==> src/rtl/led_panel_pkg.sv <==
// led_panel_pkg: shared constants and types for the LED panel capture block.
package led_panel_pkg;

  localparam int RGB_W = 3;
  localparam int PX_W  = 2 * RGB_W;
  localparam int ERR_W = 3;

  // Emitter states
  localparam logic [0:0] S_IDLE  = 1'b0;
  localparam logic [0:0] S_DRAIN = 1'b1;

  // Bit positions inside o_err
  localparam int ERR_LENGTH    = 0;
  localparam int ERR_UNBLANKED = 1;
  localparam int ERR_OVERFLOW  = 2;

  typedef logic [RGB_W-1:0] rgb_t;

  typedef struct packed {
    rgb_t rgb_1;
    rgb_t rgb_0;
  } px_t;

endpackage

==> src/rtl/led_panel_sync.sv <==
// led_panel_sync: N-stage synchroniser for a bundle of panel signals. The low
// EDGE_W bits also get a rising-edge strobe; the remaining bits are a plain
// delay that stays cycle-aligned with the strobed bits.
module led_panel_sync #(
  parameter int W      = 4,
  parameter int EDGE_W = 1,
  parameter int STAGES = 2
) (
  input  logic              i_clock,
  input  logic              i_reset_n,
  input  logic [W-1:0]      d,
  output logic [W-1:EDGE_W] q_data,
  output logic [EDGE_W-1:0] rise
);

  logic [W-1:0]      stage_q [STAGES];
  logic [EDGE_W-1:0] prev_q;

  // Shift the whole bundle through identical flop chains, remember last edge bits
  always_ff @(posedge i_clock) begin
    if (!i_reset_n) begin
      for (int i = 0; i < STAGES; i++) stage_q[i] <= '0;
      prev_q <= '0;
    end else begin
      stage_q[0] <= d;
      for (int i = 1; i < STAGES; i++) stage_q[i] <= stage_q[i-1];
      prev_q <= stage_q[STAGES-1][EDGE_W-1:0];
    end
  end

  assign q_data = stage_q[STAGES-1][W-1:EDGE_W];
  assign rise   = stage_q[STAGES-1][EDGE_W-1:0] & ~prev_q;

endmodule

==> src/rtl/led_panel_capture.sv <==
// led_panel_capture: virtual LED panel. Snoops the panel PMOD lines, rebuilds
// each latched row and replays it as a valid/ready pixel stream, flagging
// length, unblanked-latch and overflow errors.
// Optional: define LED_PANEL_CAPTURE_STATS_EN to add saturating o_rows_ok and
// o_err_count counters.
module led_panel_capture
  import led_panel_pkg::*;
#(
  parameter int WIDTH       = 32,
  parameter int ROW_BITS    = 3,
  parameter int ROW_OFFSET  = 1,
  parameter int SYNC_STAGES = 2
) (
  input  logic                     i_clock,
  input  logic                     i_reset_n,
`ifdef LED_PANEL_CAPTURE_STATS_EN
  output logic [15:0]              o_rows_ok,
  output logic [15:0]              o_err_count,
`endif
  input  logic                     i_lp_clock,
  input  logic                     i_lp_latch,
  input  logic                     i_lp_blank,
  input  logic [RGB_W-1:0]         i_lp_rgb_0,
  input  logic [RGB_W-1:0]         i_lp_rgb_1,
  input  logic [ROW_BITS-1:0]      i_lp_address,
  output logic                     o_px_valid,
  input  logic                     i_px_ready,
  output logic [ROW_BITS-1:0]      o_px_row,
  output logic [$clog2(WIDTH)-1:0] o_px_col,
  output logic [RGB_W-1:0]         o_px_rgb_0,
  output logic [RGB_W-1:0]         o_px_rgb_1,
  output logic                     o_frame_done,
  output logic [ERR_W-1:0]         o_err
);

  localparam int COL_W  = $clog2(WIDTH);
  localparam int CNT_W  = $clog2(WIDTH + 2);
  localparam int DATA_W = ROW_BITS + 1 + PX_W;
  localparam int BUS_W  = DATA_W + 2;

  localparam logic [CNT_W-1:0]    CNT_FULL = CNT_W'(WIDTH);
  localparam logic [CNT_W-1:0]    CNT_MAX  = CNT_W'(WIDTH + 1);
  localparam logic [COL_W-1:0]    COL_LAST = COL_W'(WIDTH - 1);
  localparam logic [ROW_BITS-1:0] ROW_LAST = '1;
  localparam logic [ROW_BITS-1:0] ROW_ADD  = ROW_BITS'(ROW_OFFSET);

  // ---- synchronised panel lines: bit 0 = clock, bit 1 = latch ----
  logic [DATA_W-1:0]   data_s;
  logic [1:0]          rise_s;
  logic                clk_rise;
  logic                latch_rise;
  logic [ROW_BITS-1:0] addr_s;
  logic                blank_s;
  px_t                 px_in;

  led_panel_sync #(
    .W      (BUS_W),
    .EDGE_W (2),
    .STAGES (SYNC_STAGES)
  ) u_sync (
    .i_clock   (i_clock),
    .i_reset_n (i_reset_n),
    .d         ({i_lp_address, i_lp_blank, i_lp_rgb_1, i_lp_rgb_0, i_lp_latch, i_lp_clock}),
    .q_data    (data_s),
    .rise      (rise_s)
  );

  assign clk_rise   = rise_s[0];
  assign latch_rise = rise_s[1];
  assign addr_s     = data_s[DATA_W-1 -: ROW_BITS];
  assign blank_s    = data_s[PX_W];
  assign px_in      = data_s[PX_W-1:0];

  // ---- capture state ----
  px_t                 shift_q    [WIDTH];
  px_t                 shift_next [WIDTH];
  px_t                 hold_q     [WIDTH];
  logic [CNT_W-1:0]    cnt_q;
  logic [CNT_W-1:0]    cnt_next;
  logic [ERR_W-1:0]    err_next;
  logic                accept;
  logic [0:0]          state_q;
  logic [COL_W-1:0]    col_q;
  logic [ROW_BITS-1:0] row_q;

  // Apply a panel clock edge first so a same-cycle latch sees the updated count
  always_comb begin
    shift_next = shift_q;
    cnt_next   = cnt_q;
    if (clk_rise) begin
      shift_next[0] = px_in;
      for (int i = 1; i < WIDTH; i++) shift_next[i] = shift_q[i-1];
      if (cnt_q != CNT_MAX) cnt_next = cnt_q + CNT_W'(1);
    end
  end

  // Latch decision: a wrong length wins over a busy emitter; blank is judged separately
  always_comb begin
    err_next = '0;
    accept   = 1'b0;
    if (latch_rise) begin
      if (cnt_next != CNT_FULL)  err_next[ERR_LENGTH]   = 1'b1;
      else if (state_q != S_IDLE) err_next[ERR_OVERFLOW] = 1'b1;
      else                        accept                 = 1'b1;
      if (!blank_s) err_next[ERR_UNBLANKED] = 1'b1;
    end
  end

  // Shift register, column count and hold buffer
  always_ff @(posedge i_clock) begin
    if (!i_reset_n) begin
      for (int i = 0; i < WIDTH; i++) begin
        shift_q[i] <= '0;
        hold_q[i]  <= '0;
      end
      cnt_q <= '0;
      o_err <= '0;
    end else begin
      shift_q <= shift_next;
      cnt_q   <= latch_rise ? '0 : cnt_next;
      o_err   <= err_next;
      if (accept) hold_q <= shift_next;
    end
  end

  // Emitter FSM: replay the hold buffer column by column under backpressure
  always_ff @(posedge i_clock) begin
    if (!i_reset_n) begin
      state_q <= S_IDLE;
      col_q   <= '0;
      row_q   <= '0;
    end else begin
      case (state_q)
        S_IDLE: begin
          if (accept) begin
            state_q <= S_DRAIN;
            col_q   <= '0;
            row_q   <= addr_s + ROW_ADD;
          end
        end
        default: begin
          if (i_px_ready) begin
            if (col_q == COL_LAST) state_q <= S_IDLE;
            else                   col_q   <= col_q + COL_W'(1);
          end
        end
      endcase
    end
  end

  assign o_px_valid   = (state_q == S_DRAIN);
  assign o_px_col     = col_q;
  assign o_px_row     = row_q;
  assign o_px_rgb_0   = hold_q[col_q].rgb_0;
  assign o_px_rgb_1   = hold_q[col_q].rgb_1;
  assign o_frame_done = o_px_valid && i_px_ready && (col_q == COL_LAST) && (row_q == ROW_LAST);

`ifdef LED_PANEL_CAPTURE_STATS_EN
  function automatic logic [15:0] sat_add16(input logic [15:0] a, input logic [1:0] b);
    logic [16:0] sum;
    sum = {1'b0, a} + {15'd0, b};
    return sum[16] ? 16'hFFFF : sum[15:0];
  endfunction

  logic [1:0] err_num;
  assign err_num = {1'b0, err_next[ERR_LENGTH]} + {1'b0, err_next[ERR_UNBLANKED]}
                 + {1'b0, err_next[ERR_OVERFLOW]};

  // Saturating health counters
  always_ff @(posedge i_clock) begin
    if (!i_reset_n) begin
      o_rows_ok   <= '0;
      o_err_count <= '0;
    end else begin
      o_rows_ok   <= sat_add16(o_rows_ok, {1'b0, accept});
      o_err_count <= sat_add16(o_err_count, err_num);
    end
  end
`endif

endmodule

==> config.mk <==
export PLATFORM = ihp-sg13g2
export DESIGN_NAME = led_panel_capture
export DESIGN_NICKNAME = d
export VERILOG_FILES = /design/src/rtl/led_panel_pkg.sv /design/src/rtl/led_panel_sync.sv /design/src/rtl/led_panel_capture.sv
export SDC_FILE = /design/constraint.sdc
export NUM_CORES = 1
export LEC_CHECK = 0
export ABC_AREA = 0
export BUFFER_PORTS_ARGS = -buffer_cell sg13g2_buf_2
export CORE_ASPECT_RATIO = 0.9
export CORE_MARGIN = 25
export CORE_UTILIZATION = 55
export CTS_CLUSTER_DIAMETER = 100
export DETAILED_ROUTE_END_ITERATION = 12
export GPL_ROUTABILITY_DRIVEN = 0
export PLACE_DENSITY = 0.83
export SLEW_MARGIN = 30
export SYNTH_ARGS = -nofsm -noshare
export SYNTH_HDL_FRONTEND = slang
export SYNTH_SLANG_ARGS = --single-unit
export TNS_END_PERCENT = 20
==> constraint.sdc <==
create_clock -name i_clock -period 1.25 [get_ports i_clock]
set_input_delay 0.25 -clock i_clock [delete_from_list [all_inputs] [get_ports i_clock]]
set_output_delay 0.25 -clock i_clock [all_outputs]
set_load 0.1 [all_outputs]
==> results of run 1 <==
how the worst max path moves through the flow:
stage / endpoint / slack [ns]
after floorplan: o_frame_done / -0.27
after global placement: o_px_rgb_0[0] / -0.22
after detailed placement: hold_q[134] / -0.38
after CTS: o_px_rgb_0[2] / -0.61
after global routing: o_px_rgb_1[0] / -0.69
final: o_px_rgb_1[0] / -0.61
through the flow:
stage	setup TNS [ns]	area, um2	hold WS, ns
2_1_floorplan	-1.92	39300	0.219
5_1_grt	-37.52	45900	0.0135
4_1_cts	-17.85	45400	0.0235
3_5_place_dp	-32.27	41600	0.228
6_report	-23.81	45900	0.0600
3_3_place_gp	-6.48	41600	0.229
flip-flops by register name (all words and copies together) (netlist names):
register        count
hold_q            192
shift_q           192
u_sync.stage_q     24
cnt_q               6
o_px_col            5
o_err               3
o_px_row            3
u_sync.prev_q       2
o_px_valid          1
power by group through the flow:
stage | clock, mW | sequential (mW) | combinational, mW
floorplan | 0 | 18.8 | 0.338
finish | 10.9 | 18.6 | 0.671
global route | 11.4 | 18.6 | 0.739
global placement | 0 | 18.8 | 0.565
CTS | 10.9 | 18.6 | 0.596
detailed placement | 0 | 18.8 | 0.582
worst register-to-register path, stage delays in order, from the launching register on:
cell,delay [ns]
dfrbpq_2,0.19
nor4_2,0.18
nand4_1,0.18
buf_2,0.12
a21o_1,0.13
buf_8,0.12
buf_16,0.13
buf_16,0.08
mux2_1,0.15
kinds of logic (layout without fill, tap and decap cells):
| logic type | after synthesis | after routing | share of synthesized area |
|---|---|---|---|
| other cells | 1 | 428 | 0.000202 |
| xor+xnor | 4 | 4 | 0.00162 |
| buf+inv | 149 | 451 | 0.0486 |
| simple gates | 661 | 661 | 0.148 |
| compound gates | 211 | 211 | 0.0534 |
| flops | 428 | 428 | 0.584 |
| mux | 261 | 261 | 0.165 |
cells in the final DEF (no fill, tap or decap), drive strengths merged, types with 4 or more instances in the layout:
master / synthesis / final
mux4: 60 / 60
dfrbpq: 428 / 428
o21ai: 10 / 10
inv: 8 / 9
nand3: 13 / 13
and2: 224 / 224
nor2b: 5 / 5
nand2b: 4 / 4
nand2: 391 / 391
a21oi: 200 / 200
nor3: 7 / 7
mux2: 201 / 201
tiehi: 1 / 428
buf: 141 / 442
nor2: 8 / 8
routing by layer:
layer,part of all wire,global-route usage,up-vias
Metal1,-,-,7231
Metal5,0.00032,0,-
Metal3,0.38,0.125,533
Metal2,0.57,0.242,6768
Metal4,0.057,0.00393,4
area by class of cell:
cell class | count | share of cell area
flip-flops and latches | 428 | 0.457
multi-input cells | 1137 | 0.291
repair buffers | 377 | 0.123
tie cells | 428 | 0.0676
clock buffers | 65 | 0.0599
inverters | 8 | 0.000948
clock inverters | 1 | 0.000237
what timing repair did:
item,in CTS,in global routing
endpoints found under the setup margin,234,273
pin swaps,6,10
setup buffers,17,8
gates cloned,0,0
gates resized for setup,88,59
==> impl_metrics.env, run 1 <==
export IMPL_internal_power_mw=25.8
export IMPL_numPortBuffers=33
export IMPL_fmax_mhz=537
export IMPL_r2r_cells=8
export IMPL_swShare=0.146
export IMPL_routed_via_density=5.95
export IMPL_nFillCells=2378
export IMPL_drive_above_1_share=0.126
export IMPL_wl_um=68800
export IMPL_synth_warnings=1
export IMPL_routedWlPerCell_um=28.1
export IMPL_antenna_found_initial=0
export IMPL_cts_tree="done"
export IMPL_crit_path_end_kind="primary output"
export IMPL_worst_path_max_delay_cell="mux4_1"
export IMPL_ys_ff_latch=428
export IMPL_register_area_um2=21000
export IMPL_yosysSeqAreaShare=0.584
export IMPL_drv_fanout=0
export IMPL_rows=63
export IMPL_grt_pass1_wl_um=102000
export IMPL_grt_pass1_vias=14500
export IMPL_combPwrFrac=0.022
export IMPL_synth_top_cell_by_area="dfrbpq_1"
export IMPL_syn2layout_area_growth_pct=27.9
export IMPL_finalMaxSlewViolations=0
export IMPL_drc=0
export IMPL_dr_first_iter_drc_count=1037
export IMPL_period_share=1.49
export IMPL_pwr_share_clk=0.362
export IMPL_crit_cells=6
export IMPL_min_delay_start="i_lp_clock"
export IMPL_cts_made_buffers=63
export IMPL_pre_cts_ws_ns=-0.380
export IMPL_cp_arrival_ns=1.61
export IMPL_holdPathStages=2
export IMPL_antenna_cells=0
export IMPL_synth_flop_cell="dfrbpq_1"
export IMPL_synth_cell_types=27
export IMPL_cts_hold_buffers_added=0
export IMPL_r2r_start="cnt_q[4]"
export IMPL_setup_viol=207
export IMPL_worstHoldEndpoint="u_sync.stage_q[0][0]"
export IMPL_power_leakage_nw=1550
export IMPL_dr_wl_metal3_um=25800
export IMPL_cts_clk_slew_worst_paths_ns=0.03
export IMPL_synth_most_common_cell="dfrbpq_1"
export IMPL_skew_ns=0.0161
export IMPL_multi_input_area_um2=13400
export IMPL_holdCritPathClass="in2reg"
export IMPL_dr_wl_metal4_um=3890
export IMPL_p_switching_mw=4.43
export IMPL_start_kind="flip-flop"
export IMPL_fp_dieW_um=319
export IMPL_clockBufferDepth=3
export IMPL_nets=2458
export IMPL_outcome="finished, violations left"
export IMPL_grt_overflow_total=0
export IMPL_powerDensity_nw_per_um2=658
export IMPL_r2r_end="hold_q[28]"
export IMPL_total_power_mw=30.2
export IMPL_cap_violations=0
export IMPL_syn_area_per_cell_um2=20.9
export IMPL_taps=0
export IMPL_fin_ws_ns=-0.611
export IMPL_cp_top_family="multiplexers"
export IMPL_vias=14500
export IMPL_synthTopCellsByCount="dfrbpq_1 (428), nand2_1 (391), and2_1 (224), mux2_1 (201), a21oi_1 (200)"
export IMPL_synthTopCellsByArea="dfrbpq_1 (58%), mux2_1 (10%), nand2_1 (7.9%), mux4_1 (6.4%), and2_1 (5.7%)"
export IMPL_grt_max_degree=9
export IMPL_initial_core_util=0.561
export IMPL_failed_checks="negative setup slack"
export IMPL_htree_levels=3
export IMPL_syn_area_um2=35900
export IMPL_crit_type="reg2out"
export IMPL_core_area_um2=64000
export IMPL_reg2reg_slack_ns=-0.16
export IMPL_required_ns=1.00
export IMPL_min_period_ns=1.86
export IMPL_worst_pin_slew_ns=0.242
export IMPL_relSlewSlack=0.904
export IMPL_wl_metal2_um=39000
export IMPL_firstDrtPassIters=5
export IMPL_placed_cells=2354
export IMPL_crit_start="o_px_col[1]"
export IMPL_slowest_delay_ns=0.28
export IMPL_crit_buf_inv=3
export IMPL_final_cells=2444
export IMPL_hold_viol=0
export IMPL_grt_use_total=0.0896
export IMPL_postRouteAntennaNets=0
export IMPL_cts_num_sinks=428
export IMPL_clockRootBuffer="buf_8"
export IMPL_postSynthCellCount=1715
export IMPL_pwr_share_seq=0.616
export IMPL_io_pins=34
export IMPL_clk_latency_ns=0.35
export IMPL_cp_max_fo=8
export IMPL_vdd_drop_max_uv=18300
export IMPL_dieArea_um2=93400
export IMPL_worstPathCellList="buf_8 -> buf_8 -> mux4_1 -> mux4_1 -> mux2_2 -> buf_16"
export IMPL_yosysTopAreaCellShare=0.584
export IMPL_rsz0062_at_grt="yes"
export IMPL_die_h_um=292
export IMPL_post_route_util=0.718
export IMPL_place_hpwl_um=44100
Note: power is estimated with default switching activity, not from simulation.
==> inputs of run 2 (changes only) <==
- GPL_ROUTABILITY_DRIVEN: 0 -> not set
- PLACE_DENSITY: 0.83 -> 0.8
==> run 2 against run 1 <==
The flow still finishes with violations (negative setup slack). Clock skew shrank 0.0025 ns. Clock power is essentially flat. Critical path depth is the same. Core utilization shrank 0.71 points. Global-route usage shrank 0.50 points. Sequential share of layout area grew 0.46 points. Combinational power is essentially flat. Maximum frequency grew 1.6%. Clock-buffer cell count is the same. Final cell count shrank 1.6%. Worst hold slack gained 0.0026 ns. Worst setup slack gained 0.030 ns.
==> impl_metrics.env, run 2 (synthesis gave the netlist of run 1 again) <==
export IMPL_cts_clk_slew_worst_paths_ns=0.03
export IMPL_cp_max_fo=7
export IMPL_worst_pin_slew_ns=0.276
export IMPL_postRouteAntennaNets=0
export IMPL_place_congestion=0.468
export IMPL_worst_path_max_delay_cell="mux4_1"
export IMPL_dr_first_iter_drc_count=694
export IMPL_skew_ns=0.0136
export IMPL_reg2reg_slack_ns=-0.22
export IMPL_worstPathCellList="buf_8 -> buf_16 -> mux4_1 -> mux4_1 -> mux2_2 -> buf_16"
export IMPL_grt_max_degree=9
export IMPL_firstDrtPassIters=5
export IMPL_fp_dieW_um=319
export IMPL_rsz0062_at_grt="yes"
export IMPL_design_area_um2=45500
export IMPL_cts_hold_buffers_added=0
export IMPL_clockBufferDepth=3
export IMPL_nets=2418
export IMPL_cp_top_family="multiplexers"
export IMPL_tns_ns=-4.91
export IMPL_io_pins=34
export IMPL_failed_checks="negative setup slack"
export IMPL_r2r_cells=10
export IMPL_drive_above_1_share=0.135
export IMPL_period_share=1.46
export IMPL_hold_viol=0
export IMPL_cts_tree="done"
export IMPL_pre_cts_ws_ns=-0.295
export IMPL_rows=63
export IMPL_final_cell_mix="tiehi (428), dfrbpq_1 (418), nand2_1 (387)"
export IMPL_routedWlPerCell_um=26.2
export IMPL_fin_ws_ns=-0.581
export IMPL_crit_buf_inv=3
export IMPL_relSlewSlack=0.890
export IMPL_routed_via_density=5.72
export IMPL_setup_viol=57
export IMPL_clockRootBuffer="buf_8"
export IMPL_holdPathStages=2
export IMPL_min_period_ns=1.83
export IMPL_crit_path_end_kind="primary output"
export IMPL_finalMaxSlewViolations=0
export IMPL_placed_cells=2315
export IMPL_antenna_cells=0
export IMPL_final_cells=2404
export IMPL_initial_core_util=0.561
export IMPL_place_area_um2=41500
export IMPL_reg_top3="hold_q x192, shift_q x192, u_sync.stage_q x24"
export IMPL_cts_num_sinks=428
export IMPL_cts_made_buffers=63
export IMPL_vias=13700
export IMPL_start_kind="flip-flop"
export IMPL_nFillCells=2577
export IMPL_cp_arrival_ns=1.58
export IMPL_powerDensity_nw_per_um2=662
export IMPL_syn2layout_area_growth_pct=26.6
export IMPL_taps=0
export IMPL_core_area_um2=64000
export IMPL_layout_commonest_cell="tiehi"
export IMPL_place_hpwl_um=44700
export IMPL_cap_violations=0
export IMPL_antenna_found_initial=0
export IMPL_grt_overflow_total=0
export IMPL_crit_type="reg2out"
export IMPL_die_h_um=292
export IMPL_grt_pass1_vias=14100
export IMPL_total_power_mw=30.1
export IMPL_holdCritPathClass="in2reg"
export IMPL_grt_use_total=0.0846
export IMPL_outcome="finished, violations left"
export IMPL_clk_latency_ns=0.35
export IMPL_dieArea_um2=93400
export IMPL_vdd_drop_max_uv=19300
export IMPL_grt_pass1_wl_um=96500
export IMPL_fmax_mhz=546
export IMPL_power_leakage_nw=1530
export IMPL_wl_um=62900
export IMPL_numPortBuffers=33
export IMPL_htree_levels=3
export IMPL_drv_fanout=0
export IMPL_slowest_delay_ns=0.28
export IMPL_required_ns=1.00
export IMPL_drc=0
export IMPL_crit_cells=6
[run 2: worst paths after layout]
path,from,endpoint
setup / recovery,o_px_col[1],o_px_rgb_0[0]
hold / removal,i_lp_rgb_0[2],u_sync.stage_q[0][4]
setup reg to reg,o_px_col[1],o_px_col[3]
hold reg to reg,u_sync.stage_q[0][20],o_err[1]
[run 2: cell type report]
type	count	area [um2]	share of cell area
flip-flops and latches	428	21000	0.461
inverters	8	43.5	0.000958
tie cells	428	3110	0.0683
clock inverters	1	10.9	0.000239
multi-input cells	1137	13400	0.295
clock buffers	65	2750	0.0605
repair buffers	337	5140	0.113
[run 2: timing repair]
action	4_1_cts	5_1_grt
resized for setup	58	86
setup buffers	14	9
pin swaps	9	8
hold endpoints to repair	0	0
setup endpoints to repair	266	222
[run 2: power breakdown]
| part | total [mW] | switching (mW) | internal, mW |
|---|---|---|---|
| Clock | 10.8 | 3.82 | 7.00 |
| Combinational | 0.668 | 0.456 | 0.212 |
| Sequential | 18.6 | 0.00966 | 18.6 |
| Total | 30.1 | 4.29 | 25.8 |
[run 2: through the flow]
step | utilization | hold slack, ns
after global placement | 0.647 | 0.245
after CTS | 0.698 | 0.0311
after detailed placement | 0.648 | 0.244
after floorplan | - | 0.219
final | 0.710 | 0.0626
after global routing | 0.710 | 0.0184
[run 2: layer usage]
metal,up-vias,routed length [um],track usage
Metal3,298,24100,0.121
Metal5,-,0,0
Metal1,7153,-,-
Metal2,6295,37000,0.227
Metal4,0,1820,0.00128
==> inputs of run 3 (changes only) <==
--- a/config.mk
+++ b/config.mk
@@ -7,10 +7,10 @@
 export LEC_CHECK = 0
 export ABC_AREA = 0
-export BUFFER_PORTS_ARGS = -buffer_cell sg13g2_buf_2
 export CORE_ASPECT_RATIO = 0.9
 export CORE_MARGIN = 25
-export CORE_UTILIZATION = 55
+export CORE_UTILIZATION = 56
 export CTS_CLUSTER_DIAMETER = 100
 export DETAILED_ROUTE_END_ITERATION = 12
+export DONT_BUFFER_PORTS = 1
 export PLACE_DENSITY = 0.8
 export SLEW_MARGIN = 30
==> constraint.sdc (replaced) <==
create_clock -name i_clock -period 1.25 [get_ports i_clock]
set_input_delay 0.375 -clock i_clock [delete_from_list [all_inputs] [get_ports i_clock]]
set_output_delay 0.375 -clock i_clock [all_outputs]
set_load 0.1 [all_outputs]
==> run 3 against run 2 <==
Largest power group unchanged. Critical path depth did not move. Sequential power is essentially flat. Worst setup slack got worse by 0.12 ns. Final cell count increased by 0.58%. Highest routed layer is now Metal5. Clock skew increased by 0.00063 ns. Clock-buffer cell count unchanged. Global-route usage up 0.099 points. The run still ends with negative setup slack unresolved.
==> impl_metrics.env, run 3 (synthesis gave the netlist of run 1 again) <==
export IMPL_fp_dieW_um=317
export IMPL_internal_power_mw=25.7
export IMPL_failed_checks="negative setup slack"
export IMPL_pwr_share_seq=0.620
export IMPL_cts_num_sinks=428
export IMPL_reg2reg_slack_ns=-0.18
export IMPL_finalMaxSlewViolations=0
export IMPL_grt_pass1_wl_um=96700
export IMPL_drc=0
export IMPL_register_area_um2=21000
export IMPL_place_area_um2=41500
export IMPL_drv_fanout=0
export IMPL_multi_input_area_um2=13300
export IMPL_fin_ws_ns=-0.698
export IMPL_routed_via_density=5.66
export IMPL_powerDensity_nw_per_um2=663
export IMPL_relSlewSlack=0.900
export IMPL_required_ns=0.88
export IMPL_cts_clk_slew_worst_paths_ns=0.03
export IMPL_worst_pin_slew_ns=0.251
export IMPL_numPortBuffers=0
export IMPL_power_leakage_nw=1500
export IMPL_grt_max_degree=230
export IMPL_p_switching_mw=4.25
export IMPL_cp_arrival_ns=1.57
export IMPL_pwr_share_clk=0.362
export IMPL_cts_hold_buffers_added=0
export IMPL_hold_viol=0
export IMPL_clk_latency_ns=0.35
export IMPL_clockBufferDepth=3
export IMPL_holdCritPathClass="in2reg"
export IMPL_initial_core_util=0.566
export IMPL_final_cell_mix="tiehi (428), dfrbpq_1 (420), nand2_1 (390)"
export IMPL_taps=0
export IMPL_crit_type="reg2out"
export IMPL_dr_first_iter_drc_count=742
export IMPL_crit_path_end_kind="primary output"
export IMPL_fmax_mhz=513
export IMPL_vdd_drop_max_uv=30300
export IMPL_rows=63
export IMPL_place_hpwl_um=43100
export IMPL_hold_ws_ns=0.121
export IMPL_cp_max_fo=7
export IMPL_grt_use_total=0.0856
export IMPL_swShare=0.142
export IMPL_nets=2432
export IMPL_die_h_um=290
export IMPL_place_congestion=0.461
export IMPL_setup_viol=191
export IMPL_cts_tree="done"
export IMPL_postRouteAntennaNets=0
export IMPL_reg_top3="hold_q x192, shift_q x192, u_sync.stage_q x24"
export IMPL_dieArea_um2=92000
export IMPL_vias=13700
export IMPL_syn2layout_area_growth_pct=26.0
export IMPL_grt_pass1_vias=14000
export IMPL_combPwrFrac=0.017
export IMPL_outcome="finished, violations left"
export IMPL_start_kind="flip-flop"
export IMPL_nFillCells=2566
export IMPL_wl_um=61900
export IMPL_period_share=1.56
export IMPL_antenna_found_initial=0
export IMPL_clockRootBuffer="buf_8"
export IMPL_pre_cts_ws_ns=-0.377
export IMPL_routedWlPerCell_um=25.6
export IMPL_htree_levels=3
export IMPL_firstDrtPassIters=5
export IMPL_core_area_um2=63400
export IMPL_drive_above_1_share=0.112
export IMPL_layout_commonest_cell="tiehi"
export IMPL_design_area_um2=45300
export IMPL_cts_made_buffers=63
export IMPL_rsz0062_at_grt="yes"
export IMPL_antenna_cells=0
export IMPL_min_period_ns=1.95
export IMPL_grt_overflow_total=0
export IMPL_cap_violations=0
export IMPL_skew_ns=0.0142
export IMPL_io_pins=34
## run 3: layout make-up
type	instances	area share
Timing Repair Buffer	351	0.112
Clock inverter	1	0.000240
Sequential cell	428	0.464
Inverter	8	0.000962
Tie cell	428	0.0686
Multi-Input combinational cell	1137	0.294
Clock buffer	65	0.0608
## run 3: critical path: stages, from the launching register on
cell and delay [ns]:
dfrbpq_2 0.24, buf_1 0.11, buf_8 0.10, mux4_1 0.23, mux4_1 0.23, mux2_2 0.20
buf_16 0.11
## run 3: through the flow
step / util / TNS, ns / cells / power (mW)
after floorplan: - / -2.79 / 2142 / 19.1
after global placement: 0.653 / -20.89 / 2337 / 19.2
after detailed placement: 0.653 / -38.19 / 2337 / 19.2
after CTS: 0.711 / -14.68 / 2415 / 30.0
after global routing: 0.714 / -33.28 / 2418 / 30.6
final: 0.714 / -16.04 / 2418 / 30.0
## run 3: power by group through the flow
| stage | Sequential (mW) | Clock, mW | Combinational [mW] |
|---|---|---|---|
| 2_1_floorplan | 18.8 | 0 | 0.338 |
| 3_3_place_gp | 18.8 | 0 | 0.445 |
| 3_5_place_dp | 18.8 | 0 | 0.455 |
| 4_1_cts | 18.6 | 10.9 | 0.471 |
| 5_1_grt | 18.6 | 11.4 | 0.577 |
| 6_report | 18.6 | 10.9 | 0.517 |
## run 3: routing by layer
metal / wire, um / GRT usage / vias up
Metal4: 1700 / 0.00147 / 6
Metal5: 60 / 0 / -
Metal3: 24400 / 0.123 / 274
Metal2: 35800 / 0.229 / 6244
Metal1: - / - / 7166
## run 3: timing repair
item | in CTS | in global routing
setup endpoints to repair | 300 | 252
pin swaps | 5 | 4
gates resized for setup | 89 | 30
setup buffers | 12 | 3
## run 3: worst paths after layout
| path | from | endpoint | cells after the start |
|---|---|---|---|
| min | i_lp_clock | u_sync.stage_q[0][0] | 1 |
| min reg2reg | u_sync.stage_q[0][20] | o_err[1] | 1 |
| max | o_px_col[1] | o_px_rgb_0[1] | 6 |
| max reg2reg | o_px_col[1] | o_px_col[2] | 9 |
